[src/rtl/regression_pkg.sv]
// Shared types and sizing helpers for the serial regression MAC family.
package regression_pkg;

    typedef enum logic [1:0] {
        IDLE = 2'd0,
        MUL  = 2'd1,
        DONE = 2'd2
    } state_t;

    // Number of MUL cycles per job: one coefficient bit per clock.
    function automatic int latency(input int n_feat, input int dw);
        return n_feat * dw;
    endfunction

    // Counter width able to index 0..n-1, never narrower than one bit.
    function automatic int cnt_w(input int n);
        return (n > 1) ? $clog2(n) : 1;
    endfunction

endpackage

[src/rtl/shift_add_step.sv]
// One shift-add multiply step: conditionally adds (feat << shamt) to the
// accumulator and reports the carry out of the accumulator width.
module shift_add_step #(
    parameter int DW = 16,
    parameter int AW = 32,
    parameter int SW = 4
) (
    input  logic [AW-1:0] acc_i,
    input  logic [DW-1:0] feat_i,
    input  logic          bit_i,
    input  logic [SW-1:0] shamt_i,
    output logic [AW-1:0] acc_o,
    output logic          carry_o
);

    logic [AW-1:0] addend;
    logic [AW:0]   sum;

    // Zero-extend the feature before shifting so no product bit is lost.
    always_comb begin
        addend = {{(AW-DW){1'b0}}, feat_i} << shamt_i;
        sum    = {1'b0, acc_i} + {1'b0, addend};
        if (bit_i) begin
            acc_o   = sum[AW-1:0];
            carry_o = sum[AW];
        end else begin
            acc_o   = acc_i;
            carry_o = 1'b0;
        end
    end

endmodule

[src/rtl/regression_serial_mac.sv]
// Serial regression evaluator: y = c0 + cin + sum_k feat[k]*coef[k],
// computed with a single shift-add step per clock (N_FEAT*DW cycles/job).
module regression_serial_mac
    import regression_pkg::*;
#(
    parameter int N_FEAT = 3,
    parameter int DW     = 16,
    parameter int AW     = 32
) (
    input  logic                 clk,
    input  logic                 rst,
    input  logic                 in_valid,
    output logic                 in_ready,
    input  logic [AW-1:0]        c0,
    input  logic                 cin,
    input  logic [N_FEAT*DW-1:0] feat,
    input  logic [N_FEAT*DW-1:0] coef,
    output logic                 out_valid,
    input  logic                 out_ready,
    output logic [AW-1:0]        y,
    output logic                 ovf
);

    localparam int KW = cnt_w(N_FEAT);
    localparam int IW = cnt_w(DW);

    if (AW < 2*DW) begin : g_width_check
        $error("regression_serial_mac: AW must be at least 2*DW");
    end

    state_t        state_q;
    logic          in_ready_q;
    logic          out_valid_q;
    logic [AW-1:0] y_q;
    logic          ovf_q;
    logic [AW-1:0] acc_q;
    logic          ovf_acc_q;
    logic [KW-1:0] k_q;
    logic [IW-1:0] i_q;
    logic [DW-1:0] feat_q [N_FEAT];
    logic [DW-1:0] coef_q [N_FEAT];

    logic [AW-1:0] acc_d;
    logic          carry_d;
    logic [AW:0]   load_d;

    // Intercept plus carry-in; bit AW is the carry out of the load add.
    assign load_d = {1'b0, c0} + {{AW{1'b0}}, cin};

    shift_add_step #(
        .DW (DW),
        .AW (AW),
        .SW (IW)
    ) u_step (
        .acc_i   (acc_q),
        .feat_i  (feat_q[k_q]),
        .bit_i   (coef_q[k_q][i_q]),
        .shamt_i (i_q),
        .acc_o   (acc_d),
        .carry_o (carry_d)
    );

    // Control FSM, bit/feature counters, accumulator and registered outputs.
    always_ff @(posedge clk) begin
        if (rst) begin
            state_q     <= IDLE;
            in_ready_q  <= 1'b1;
            out_valid_q <= 1'b0;
            y_q         <= '0;
            ovf_q       <= 1'b0;
            acc_q       <= '0;
            ovf_acc_q   <= 1'b0;
            k_q         <= '0;
            i_q         <= '0;
        end else begin
            case (state_q)
                IDLE: begin
                    if (in_valid && in_ready_q) begin
                        for (int k = 0; k < N_FEAT; k++) begin
                            feat_q[k] <= feat[k*DW +: DW];
                            coef_q[k] <= coef[k*DW +: DW];
                        end
                        acc_q      <= load_d[AW-1:0];
                        ovf_acc_q  <= load_d[AW];
                        k_q        <= '0;
                        i_q        <= '0;
                        in_ready_q <= 1'b0;
                        state_q    <= MUL;
                    end
                end
                MUL: begin
                    acc_q     <= acc_d;
                    ovf_acc_q <= ovf_acc_q | carry_d;
                    if (i_q == IW'(DW-1)) begin
                        i_q <= '0;
                        if (k_q == KW'(N_FEAT-1)) begin
                            // Final step: publish the result with this step folded in.
                            y_q         <= acc_d;
                            ovf_q       <= ovf_acc_q | carry_d;
                            out_valid_q <= 1'b1;
                            state_q     <= DONE;
                        end else begin
                            k_q <= k_q + 1'b1;
                        end
                    end else begin
                        i_q <= i_q + 1'b1;
                    end
                end
                DONE: begin
                    if (out_ready) begin
                        out_valid_q <= 1'b0;
                        in_ready_q  <= 1'b1;
                        state_q     <= IDLE;
                    end
                end
                default: begin
                    state_q     <= IDLE;
                    in_ready_q  <= 1'b1;
                    out_valid_q <= 1'b0;
                end
            endcase
        end
    end

    assign in_ready  = in_ready_q;
    assign out_valid = out_valid_q;
    assign y         = y_q;
    assign ovf       = ovf_q;

endmodule

[config.mk]
export PLATFORM = ihp-sg13g2
export DESIGN_NAME = regression_serial_mac
export DESIGN_NICKNAME = d
export VERILOG_FILES = /design/src/rtl/regression_pkg.sv /design/src/rtl/shift_add_step.sv /design/src/rtl/regression_serial_mac.sv
export SDC_FILE = /design/constraint.sdc
export NUM_CORES = 1
export LEC_CHECK = 0
export BUFFER_PORTS_ARGS = -buffer_cell sg13g2_buf_4
export CAP_MARGIN = 20
export CORE_AREA = 24 24 240 243
export CTS_CLUSTER_SIZE = 4
export DETAILED_ROUTE_END_ITERATION = 10
export DIE_AREA = 0 0 264 267
export GPL_TIMING_DRIVEN = 0
export MAX_ROUTING_LAYER = Metal4
export PLACE_DENSITY = 0.7
export SLEW_MARGIN = 5
export SYNTH_ARGS = -nofsm -noshare
export SYNTH_HDL_FRONTEND = slang
export SYNTH_SLANG_ARGS = --single-unit
[constraint.sdc]
create_clock -name clk -period 7 [get_ports clk]
set_input_delay 0.35 -clock clk [delete_from_list [all_inputs] [get_ports clk]]
set_output_delay 0.35 -clock clk [all_outputs]
set_load 0.03 [all_outputs]
* Yosys cells after proc, flatten, opt, wreduce, memory -nomap -nowiden
Memory sizes are Yosys's and may differ from the RTL's. A register that Yosys moved wholly into a read port is not among the register bits.
Cells that the tools add are included.
** Storage, ports and cells
- Register bits after elaboration :: 76
- Memory bits (writable) :: 96
- Input bits :: 133
- Output and inout bits :: 35
- Logic and storage cells :: 73
- Memories :: 2
** Operators by class
- $add $sub $neg :: 4
- Order comparisons :: 1
- Equality and inequality tests :: 9
- Shift operators :: 1
- Muxes and demuxes :: 35
- Bitwise operators :: 3
- Reduce and logical (&&, ||, !) cells :: 9
** Memory list
- coef_q :: depth 3, bits a word 16, rd ports 1, clocked after Yosys merged registers in 1, wr ports 3, RTL line regression_serial_mac.sv:41 : logic [DW-1:0] coef_q [N_FEAT];
- feat_q :: depth 3, bits a word 16, rd ports 1, clocked after Yosys merged registers in 1, wr ports 3, RTL line regression_serial_mac.sv:40 : logic [DW-1:0] feat_q [N_FEAT];
** Operators by type and width (count)
- 2-to-1 mux 32 bit :: 2
- case mux 32 bit (2 select lines) :: 1
- adder 32 x 1 -> 33 bit :: 1
- adder 32 x 32 -> 33 bit :: 1
- << shifter 16 x 4 -> 32 bit :: 1
- 2-to-1 mux 2 bit :: 11
- 2-to-1 mux 1 bit :: 12
- AND reduction 4 bit :: 3
- inequality test 2 bit, second input constant :: 5
- 2-to-1 mux 4 bit :: 2
- case mux 4 bit (2 select lines) :: 1
- case mux 1 bit (3 select lines) :: 2
- case mux 2 bit (3 select lines) :: 1
- AND reduction 3 bit :: 2
- less-than comparator 4 x 5 -> 1 bit, second input constant :: 1
- adder 4 x 1 -> 4 bit, second input constant :: 1
- binary-select mux 1 bit (select 4 bit) :: 1
- equality test 2 bit, second input constant :: 2
- equality test 4 bit, second input constant :: 1
- case mux 2 bit (2 select lines) :: 1
- adder 2 x 1 -> 2 bit, second input constant :: 1
- equality test 2 x 1 -> 1 bit, second input constant :: 1
- zero test 2 bit :: 1
- NOT 1 bit :: 2
- other kinds (5) :: 5

* Logic depth before layout (Yosys ltp)
Gate-level depths: netlist of the first run.
- Depth in word-level cells :: 6
- Depth in mapped cells :: 23
- Depth with buffers taken out :: 15

* Cells and area by module
A second synthesis of the first run with hierarchy kept.
** Unflattened totals
- Cell total of the unflattened synthesis :: 1286
- Area total of the unflattened synthesis :: 21449.9 um2
** By module, submodules not included
- regression_serial_mac :: instances 1, cells an instance 768, area an instance 15421.4 um2, sequential area each 8524.1 um2
- shift_add_step :: instances 1, cells an instance 518, area an instance 6028.5 um2, sequential area each 0.0 um2

* Worst setup path before layout of the first run
Ideal clock, no wire load.
- Kind :: input to register
- From :: input port c0[2]
- To :: register acc_q[31]
- Library setup time :: 0.129 ns
- Arrival time :: 2.636 ns
- Data required time :: 6.871 ns
- Path slack :: 4.236 ns
- Cell stages on the path :: 18
- Path buffers :: 3
- Path through :: and4_1 > buf_1 > and3_1 > nand4_1 > nor4_1 > and4_1 > and4_1 > and4_1 > and4_1 > buf_1 > and4_1 > buf_1 > nand3_1 > nor2_1 > xor2_1 > a22oi_1 > or2_1 > o21ai_1
** Between the ends
- Word-level cells in the longest chain between the ends :: 3
** Ends and longest elaborated chain
- start: declaration :: RTL line regression_serial_mac.sv:14 : input logic [AW-1:0] c0,
- adder 32 x 1 -> 33 bit :: RTL line regression_serial_mac.sv:48 : assign load_d = {1'b0, c0} + {{AW{1'b0}}, cin};
- 2-to-1 mux 32 bit :: RTL line regression_serial_mac.sv:78 : if (in_valid && in_ready_q) begin
- case mux 32 bit (2 select lines) :: RTL line regression_serial_mac.sv:76 : case (state_q)
- end signal: assignment :: RTL line regression_serial_mac.sv:83 : acc_q <= load_d[AW-1:0];
- end: declaration :: RTL line regression_serial_mac.sv:36 : logic [AW-1:0] acc_q;
Every way passes these cells. The select of a mux whose other input is x is not followed.
A chain may end at the register's enable or synchronous reset.

==> qor.csv, run 1 <==
stage;metric;value;unit
status;status;finished with violations;
status;violations;fanout limit;
routing;routedWlPerCell;30.66;µm
cts;root_buffer;buf_8;
finish;regArea;8524;µm²
placed_design;place_congestion;0.6622;
synthesis;synth_top_cell_by_area;dfrbpq_1;
floorplanning;taps;0;
routing;drc;0;
sta;slew_headroom;80.69;%
cts;cts_tree;done;
power_and_ir_drop;comb_power_share;21.8;%
power_and_ir_drop;p_int;0.002574;W
global_routing;grt_antenna_before_repair;0;
sta;final_max_slew_viol_count;0;
floorplanning;pin_count;168;
setup_path;crit_slowest_cell;buf_1;
power_and_ir_drop;peakVddDrop;9.236;mV
cts;postCtsSetupBuffers;0;
synthesis;synth-seq-cells;174;
floorplanning;core_area;46540;µm²
cts;path_clk_slew;30;ps
worst_hold_path;hp-class;input port to register;
placed_design;place_area;27150;µm²
synthesis;ys_types;39;
routing;dr.first_iter.drc_count;797;
synthesis;ys.flop_type;dfrbpq_1;
sta;max_freq;246.5;MHz
finish;drive_above_1_share;14.80;%
cts;cts_buffer_depth;3;
synthesis;syn-instance-count;1421;
cts;clock-sinks;174;
routing;firstDrtPassIters;5;
cts;postCtsResizedCells;0;
sta;fin_crit;4056;ps
sta;setup-violations-final;0;
sta;drv_fanout;1;
cts;ctsHoldBuffers;0;
floorplanning;start_util;49.30;%
synthesis;synth_area_leaders;dfrbpq_1 37%, mux2_1 10%, mux4_1 7.6%, nor2_1 4.0%, o21ai_1 4.0%;
finish;post-route-cell-area;28730;µm²
setup_path;required;7250;ps
finish;num_antenna_cells;0;
global_routing;grt.total_usage;14.93;%
finish;multi_input_area;12660;µm²
placed_design;dpl.hpwl;47.81;mm
power_and_ir_drop;seqPwrFrac;47.3;%
sta;worst_pin_slew;484.2;ps
setup_path;arrival;4300;ps
power_and_ir_drop;powerDensity;117.4;nW/µm²
finish;fillerInstances;2411;
power_and_ir_drop;p_clk_share;31.0;%
power_and_ir_drop;switchingPower;0.0007957;W
cts;cts.htree.levels;5;
synthesis;synth_area;22940;µm²
floorplanning;die_w;264;µm
synthesis;synth_warnings;3;
setup_path;critPathLaunchType;register;
floorplanning;dieHeight;267;µm
power_and_ir_drop;p_sw_share;23.60;%
finish;nets;2020;
flow_run;maxCapViolCount;0;
floorplanning;die_area;70490;µm²
global_routing;grt_first_pass_wirelength;87.72;mm
routing;via_count;11770;
sta;hold_viol;0;
placed_design;io_buffers;164;
synthesis;ys_seq_area_share;37.15;%
setup_path;crit_path_max_incr_delay;310;ps
cts;clk_latency;380;ps
worst_hold_path;hold_start;coef[25];
floorplanning;rows;57;
sta;tns;0;ps
routing;antenna_left;0;
setup_path;cp_top_family;buffers and inverters;
setup_path;critPathCaptureType;register;
finish;synthToLayoutAreaGrowth;25.20;%
sta;grt_setup_unrepaired;false;
setup_path;worstSetupPathType;register to register;
routing;vias_per_cell;6.198;
setup_path;crit_path_max_fanout;8;
synthesis;synth_top_area_share;37.15;%
global_routing;grt_max_degree;17;
global_routing;grt_pass1_vias;12150;
cts;numCtsBuffers;49;
global_routing;globalRoute.totalOverflow;0;
sta;fin_crit_sh;57.94;%
setup_path;crit_buf_inv;7;
power_and_ir_drop;power_leakage;1308;nW
routing;wirelength;58.23;mm
sta;fin_skew;10.54;ps
setup_path;crit_chain;buf_8 -> buf_1 -> buf_8 -> buf_1 -> buf_8 -> buf_1 -> mux4_1 -> nor2b_1 -> nor4_2 -> o21ai_1 -> nor2_2 -> nand3_1 -> nor4_2 -> a221oi_1 -> buf_4 -> o21ai_1 -> nand3_1 -> o21ai_1 -> mux2_1 -> xor2_1 -> a21oi_1;
synthesis;syn_avg_cell_area;16.15;µm²
[metal layers]
metal   track usage [%]  wire length, µm  vias to the layer above
Metal1                -                -                     5958
Metal2            25.59            28090                     5343
Metal5                -                0                        -
Metal3            17.72            26490                      469
Metal4           0.7810             3647                        0
[kinds of logic (layout without fill, tap and decap cells)]
| group | count (synthesis) | in the layout | synth area share (%) |
|---|---|---|---|
| compound gates | 272 | 272 | 11.89 |
| xor+xnor | 85 | 85 | 5.378 |
| buf+inv | 202 | 507 | 7.663 |
| flops | 174 | 174 | 37.15 |
| mux | 179 | 179 | 18.18 |
| other cells | 1 | 174 | 0.03163 |
| simple gates | 508 | 508 | 19.71 |
[sequential cells by signal, summed over array words and instances, names as in the netlist, named ones only]
name and cells:
acc_q 32, ovf 1, out_valid 1, feat_q 48, state_q 2, in_ready 1
i_q 4, coef_q 48, k_q 2, y 32, ovf_acc_q 1
[power by group through the flow]
stage	clock network (W)	logic, W	registers, W
after floorplan	0	0.000515	0.00158
after global placement	0	0.000688	0.00160
after detailed placement	0	0.000718	0.00161
after CTS	0.00105	0.000723	0.00160
after global routing	0.00110	0.000796	0.00161
final	0.00104	0.000734	0.00159
[final timing paths]
| kind | slack, ps | end | cells after the start |
|---|---|---|---|
| max | 2940 | y[25] | 21 |
| min | 160 | coef_q[1][9] | 2 |
| max reg2reg | 2940 | y[25] | 21 |
| min reg2reg | 300 | out_valid | 2 |
[synthesized netlist by cell type, types with 8 or more instances]
| cell | count |
|---|---|
| and2_1 | 26 |
| buf_4 | 15 |
| xnor2_1 | 61 |
| inv_1 | 35 |
| a21oi_1 | 87 |
| nor2b_1 | 30 |
| nand2_1 | 105 |
| buf_2 | 28 |
| nor2_1 | 127 |
| nand4_1 | 20 |
| nand2b_1 | 20 |
| nand3_1 | 46 |
| nor2b_2 | 8 |
| mux2_1 | 130 |
| xor2_1 | 24 |
| mux4_1 | 46 |
| buf_1 | 115 |
| and4_1 | 12 |
| o21ai_1 | 100 |
| or2_1 | 16 |
| nand3b_1 | 11 |
| a21o_1 | 19 |
| a221oi_1 | 20 |
| dfrbpq_1 | 174 |
| and3_1 | 18 |
| a22oi_1 | 46 |
| nor3_1 | 46 |
[layout by cell type (no fill, tap or decap), types with 2 or more instances in the layout]
master,count
buf_8,38
nor4_1,7
o21ai_1,100
nand4_1,20
or2_1,16
and2_1,26
nor2_1,127
buf_1,193
mux2_1,130
inv_1,49
or4_1,5
mux2_2,3
dfrbpq_1,174
buf_16,19
nor2b_2,8
buf_4,179
nand2b_1,20
and4_1,12
xnor2_1,61
xor2_1,24
a22oi_1,46
nand2_1,105
a21o_1,19
nor2b_1,30
buf_2,28
tiehi,174
a221oi_1,20
nand3_1,46
nor3_1,46
or3_1,6
nand3b_1,11
and3_1,18
nor4_2,2
a21oi_1,87
mux4_1,46
[area by class of cell]
type | instances | area share [%]
clock inverter | 14 | 0.2653
inverter | 36 | 0.6884
buffer | 166 | 5.432
tie | 174 | 4.396
clock buffer | 49 | 5.236
timing repair buffer | 242 | 10.26
sequential | 174 | 29.67
multi-input combinational | 1044 | 44.05
[through the flow]
step | setup slack (ps) | total power, W | hold WS (ps) | std cells | utilization, %
floorplan | 4236 | 0.002098 | 272.1 | 1594 | -
global placement | 3672 | 0.002289 | 284.4 | 1758 | 57.12
detailed placement | 3015 | 0.002325 | 297.2 | 1836 | 58.33
CTS | 2983 | 0.003369 | 128.8 | 1899 | 61.73
global route | 2690 | 0.003499 | 122.3 | 1899 | 61.73
finish | 2944 | 0.003371 | 162.8 | 1899 | 61.73
Note: power is estimated with default switching activity, not from simulation.
==> inputs of run 2 (changes only) <==
ABC_AREA = 1   (was not set)
CORE_AREA = 24 24 227 230   (was 24 24 240 243)
DIE_AREA = 0 0 251 254   (was 0 0 264 267)
PLACE_DENSITY = 0.71   (was 0.7)
clock period = 3.78 ns   (was 7 ns; I/O delays follow)
==> run 2 against run 1 <==
The flow still finishes with violations (fanout limit). Via count is 10% lower. Count of clock-buffer cells in the layout stayed put. Cell area is 3.4% lower. Clock skew is 12 ps higher. Largest power group is now combinational logic. Non-clock buffer count is 20 higher.
==> qor.csv, run 2 <==
stage;metric;value;unit
status;status;finished with violations;
status;violations;fanout limit;
cts;cts.htree.levels;5;
finish;post-route-cell-area;27760;µm²
setup_path;crit_slowest_cell;dfrbpq_1;
synthesis;synth_area_leaders;dfrbpq_1 42%, mux2_1 8.5%, a21oi_1 7.0%, nand2_1 6.1%, o21ai_1 4.8%;
sta;fin_skew;22.62;ps
global_routing;grt_pass1_vias;11010;
sta;slew_headroom;87.42;%
power_and_ir_drop;seqPwrFrac;37.3;%
placed_design;place_congestion;0.6424;
placed_design;dpl.hpwl;39.57;mm
global_routing;grt.total_usage;14.24;%
power_and_ir_drop;p_int;0.006965;W
sta;setup-violations-final;0;
setup_path;cpMostUsedCell;nand2_2;
sta;final_max_slew_viol_count;0;
global_routing;grt_first_pass_wirelength;76.28;mm
synthesis;synth-seq-cells;174;
global_routing;grt_max_degree;17;
synthesis;synth_warnings;3;
power_and_ir_drop;comb_power_share;44.6;%
finish;fin_cells;1951;
cts;path_clk_slew;30;ps
sta;worst_pin_slew;315.5;ps
routing;dr.first_iter.drc_count;502;
floorplanning;pin_count;168;
sta;tns;0;ps
routing;antenna_left;0;
routing;routedWlPerCell;25.69;µm
synthesis;synth_area;20210;µm²
floorplanning;taps;0;
sta;drv_fanout;1;
finish;mostFrequentLayoutCells;174 x dfrbpq_1, 174 x tiehi, 173 x buf_4, 158 x nand2_1, 155 x a21oi_1;
synthesis;ys.flop_type;dfrbpq_1;
setup_path;crit_path_max_fanout;8;
power_and_ir_drop;switchingPower;0.003676;W
floorplanning;die_w;251;µm
setup_path;worstSetupPathType;register to register;
floorplanning;start_util;49.80;%
floorplanning;rows;53;
setup_path;crit_path_max_incr_delay;190;ps
synthesis;synth_top_area_share;42.18;%
finish;fin_util;68.42;%
cts;cts_buffer_depth;3;
worst_hold_path;hp-class;input port to register;
power_and_ir_drop;powerDensity;383.3;nW/µm²
cts;root_buffer;buf_8;
synthesis;ys_types;40;
setup_path;arrival;3760;ps
power_and_ir_drop;p_sw_share;34.54;%
setup_path;critPathCaptureType;register;
finish;synthToLayoutAreaGrowth;37.39;%
cts;numCtsBuffers;49;
routing;via_count;10550;
routing;wirelength;50.13;mm
sta;fin_ws;261.2;ps
cts;clock-sinks;174;
synthesis;synth_most_common_cell;dfrbpq_1;
placed_design;dp_cells;1775;
sta;hold_viol;0;
setup_path;required;4020;ps
floorplanning;die_area;63750;µm²
global_routing;globalRoute.totalOverflow;0;
routing;vias_per_cell;5.405;
synthesis;ys_seq_area_share;42.18;%
synthesis;syn-instance-count;1364;
routing;firstDrtPassIters;4;
placed_design;place_area;24400;µm²
synthesis;syn_avg_cell_area;14.82;µm²
power_and_ir_drop;peakVddDrop;18.16;mV
finish;drive_above_1_share;19.84;%
finish;nets;2072;
placed_design;io_buffers;166;
routing;drc;0;
global_routing;grt_antenna_before_repair;0;
power_and_ir_drop;power_leakage;1022;nW
sta;fin_crit;3519;ps
finish;largestRegisters;coef_q (48), feat_q (48);
setup_path;critPathLaunchType;register;
placed_design;post-place-ws;113.8;ps
synthesis;synthTopCellsByCount;174 x dfrbpq_1, 171 x nand2_1, 157 x a21oi_1;
cts;clk_latency;380;ps
sta;fin_crit_sh;93.09;%
synthesis;synth_top_cell_by_area;dfrbpq_1;
floorplanning;dieHeight;254;µm
power_and_ir_drop;p_clk_share;18.1;%
floorplanning;core_area;40580;µm²
finish;num_antenna_cells;0;
cts;cts_tree;done;
sta;max_freq;284.2;MHz
flow_run;maxCapViolCount;0;
## run 2: path summary, 6_finish.rpt
path                                   start            end  slack (ps)  depth (start not counted)
worst max-delay path                register      ovf_acc_q         260                         43
worst min-delay path                feat[47]  feat_q[2][15]          20                          2
worst max register to register      register      ovf_acc_q         260                         43
worst min register to register  feat_q[2][5]   feat_q[2][5]         290                          2
## run 2: worst max-delay path, delay by kind of cell (launching register included)
family	cells	cell delay [ps]
AO/OA/AOI/OAI	6	630
AND/OR/NAND/NOR	30	2010
flip-flops	1	190
buffers and inverters	7	570
## run 2: final cells by class
type	instances	area, µm²
fill	1955	12820
multi-input combinational	967	9988
sequential	174	8524
timing repair buffer	351	4641
clock buffer	49	1504
tie	174	1263
inverter	145	941.7
buffer	77	825.6
clock inverter	14	76.20
## run 2: cells by family after synthesis
logic type                share of synthesized area, %
and+or+nand+nor                                  20.24
AOI/OAI and AO/OA                                16.10
buffers and inverters                            8.745
DFF                                              42.18
muxes                                            8.530
xor gates and xnor gates                         4.166
other                                          0.03591
## run 2: power by group through the flow
stage / Combinational [W] / Clock (W) / Sequential [W]
after detailed placement: 0.00447 / 0 / 0.00399
after floorplan: 0.00301 / 0 / 0.00404
final: 0.00475 / 0.00193 / 0.00397
after CTS: 0.00457 / 0.00194 / 0.00397
after global routing: 0.00519 / 0.00203 / 0.00404
after global placement: 0.00422 / 0 / 0.00397
## run 2: timing repair
item                       in CTS  in global routing
setup endpoints to repair       0                 15
setup buffers                   0                 20
hold buffers                   91                  2
gates resized for setup         0                 29
hold endpoints to repair       91                  2
## run 2: metal layers
layer   global-route usage (%)  wire length (µm)
Metal5                       -                 0
Metal4                  0.1205              1340
Metal3                   17.55             22970
Metal2                   24.25             25820
## run 2: metrics by stage
stage          hold slack (ps)  total power (W)
2_1_floorplan            269.6         0.007049
4_1_cts                  1.297          0.01047
6_report                 17.66          0.01064
3_3_place_gp             282.1         0.008193
5_1_grt                  2.354          0.01126
3_5_place_dp             285.8         0.008465
==> inputs of run 3 (changes only) <==
BUFFER_PORTS_ARGS = -buffer_cell sg13g2_buf_2   (was -buffer_cell sg13g2_buf_4)
CORE_AREA = 24 24 217 220   (was 24 24 227 230)
DIE_AREA = 0 0 241 244   (was 0 0 251 254)
PLACE_DENSITY = 0.77   (was 0.71)
==> run 3 against run 2 <==
The flow still finishes with violations (fanout limit). Final cell count down 0.21%. Register-to-register slack worse by 50 ps. Non-clock buffer count down 4. Sequential power about the same.
==> qor.csv, run 3 (same netlist as run 2, synthesis figures left out) <==
stage;metric;value;unit
global_routing;globalRoute.totalOverflow;0;
finish;num_antenna_cells;0;
status;status;finished with violations;
sta;grt_setup_unrepaired;true;
finish;fin_cells;1947;
sta;hold_slack;17.52;ps
cts;numCtsBuffers;49;
setup_path;crit_slowest_cell;dfrbpq_1;
sta;setup-violations-final;0;
setup_path;critPathLaunchType;register;
global_routing;grt_first_pass_wirelength;74.50;mm
sta;tns;0;ps
global_routing;grt_max_degree;17;
cts;cts_tree;done;
setup_path;worstSetupPathType;register to register;
sta;fin_crit;3568;ps
finish;regArea;8524;µm²
placed_design;io_buffers;166;
finish;synthToLayoutAreaGrowth;32.25;%
cts;cts_buffer_depth;3;
finish;final_common_cell;buf_2;
finish;fillerInstances;1661;
sta;hold_viol;0;
sta;worst_pin_slew;294.8;ps
global_routing;grt_pass1_vias;10920;
sta;fin_crit_sh;94.39;%
routing;antenna_left;0;
floorplanning;die_area;58800;µm²
setup_path;critPathCaptureType;register;
floorplanning;core_area;37200;µm²
floorplanning;dieHeight;244;µm
setup_path;arrival;3800;ps
cts;path_clk_slew;30;ps
finish;mostFrequentLayoutCells;179 x buf_2, 174 x dfrbpq_1, 174 x tiehi, 160 x nand2_1, 155 x a21oi_1;
worst_hold_path;hp-class;input port to register;
cts;clock-sinks;174;
placed_design;place_congestion;0.6724;
routing;firstDrtPassIters;5;
setup_path;required;4020;ps
sta;max_freq;280.3;MHz
power_and_ir_drop;powerDensity;394.1;nW/µm²
sta;slew_headroom;88.24;%
placed_design;dp_cells;1775;
global_routing;grt.total_usage;15.14;%
floorplanning;die_w;241;µm
floorplanning;taps;0;
sta;fin_skew;11.30;ps
global_routing;grt_antenna_before_repair;0;
routing;via_count;10760;
sta;final_max_slew_viol_count;0;
flow_run;maxCapViolCount;0;
power_and_ir_drop;power_leakage;866.0;nW
routing;vias_per_cell;5.526;
sta;drv_fanout;1;
finish;nets;2068;
routing;dr.first_iter.drc_count;551;
routing;drc;0;
power_and_ir_drop;peakVddDrop;8.649;mV
finish;largestRegisters;coef_q (48), feat_q (48);
setup_path;cpMostUsedCell;nand2_2;
routing;routedWlPerCell;25.29;µm
cts;root_buffer;buf_8;
setup_path;crit_path_max_fanout;7;
setup_path;crit_path_max_incr_delay;180;ps
cts;cts.htree.levels;5;
floorplanning;rows;51;
floorplanning;start_util;54.33;%
floorplanning;pin_count;168;
placed_design;dpl.hpwl;38.69;mm
status;violations;fanout limit;
finish;multi_input_area;9986;µm²
routing;wirelength;49.24;mm
finish;drive_above_1_share;20.13;%
cts;clk_latency;380;ps
## run 3: cell types whose count changed in the layout (fill, tap and decap cells not counted), moves of 2 or more
cell / change
dlygate4sd3_1: -12
buf_1: +3
nand2_2: -2
buf_4: -167
buf_2: +172
nand2_1: +2
## run 3: cell type report
type,count,share of cell area [%]
clock buffers,49,5.628
clock inverters,14,0.2851
inverters,145,3.530
tie cells,174,4.725
repair buffers,347,13.48
flip-flops and latches,174,31.89
plain buffers,77,3.089
multi-input cells,967,37.37
## run 3: per-stage QoR
stage	utilization, %	instance area [µm²]	setup WS, ps	total power, W
after detailed placement	63.15	23490	87.64	0.008345
after global placement	61.75	22970	243.0	0.008053
after CTS	70.52	26230	38.47	0.01033
after global routing	71.85	26730	-81.06	0.01114
after floorplan	-	21460	658.1	0.007049
final	71.85	26730	212.0	0.01053
## run 3: final timing paths
check	slack (ps)	depth (start not counted)	endpoint	startpoint
worst max-delay path	210	46	acc_q[29]	register
worst min-delay path	20	3	coef_q[0][13]	coef[13]
worst max register to register	210	46	acc_q[29]	register
worst min register to register	300	2	acc_q[23]	acc_q[23]
## run 3: what timing repair did
item,CTS,global route
setup buffers,0,28
resized for setup,0,29
hold buffers,71,10
hold endpoints to repair,71,10
setup endpoints to repair,0,14
## run 3: power breakdown
part | internal, W | switching [W]
Combinational | 0.00195 | 0.00272
Sequential | 0.00366 | 0.000306
Clock | 0.00127 | 0.000632
Total | 0.00688 | 0.00366
## run 3: layer usage
metal	GRT usage (%)	vias to the layer above	wire [µm]	share of wire, %
Metal2	26.77	4857	25200	51
Metal3	17.77	299	22030	45
Metal1	-	5603	-	-
Metal4	0.09751	0	2010	4.1
Metal5	-	-	0	0
## run 3: worst max-delay path, delay by kind of cell (launching register included)
family | cells | cell delay [ps]
compound gates | 2 | 160
simple gates | 41 | 2790
flops | 1 | 180
buf+inv | 3 | 350
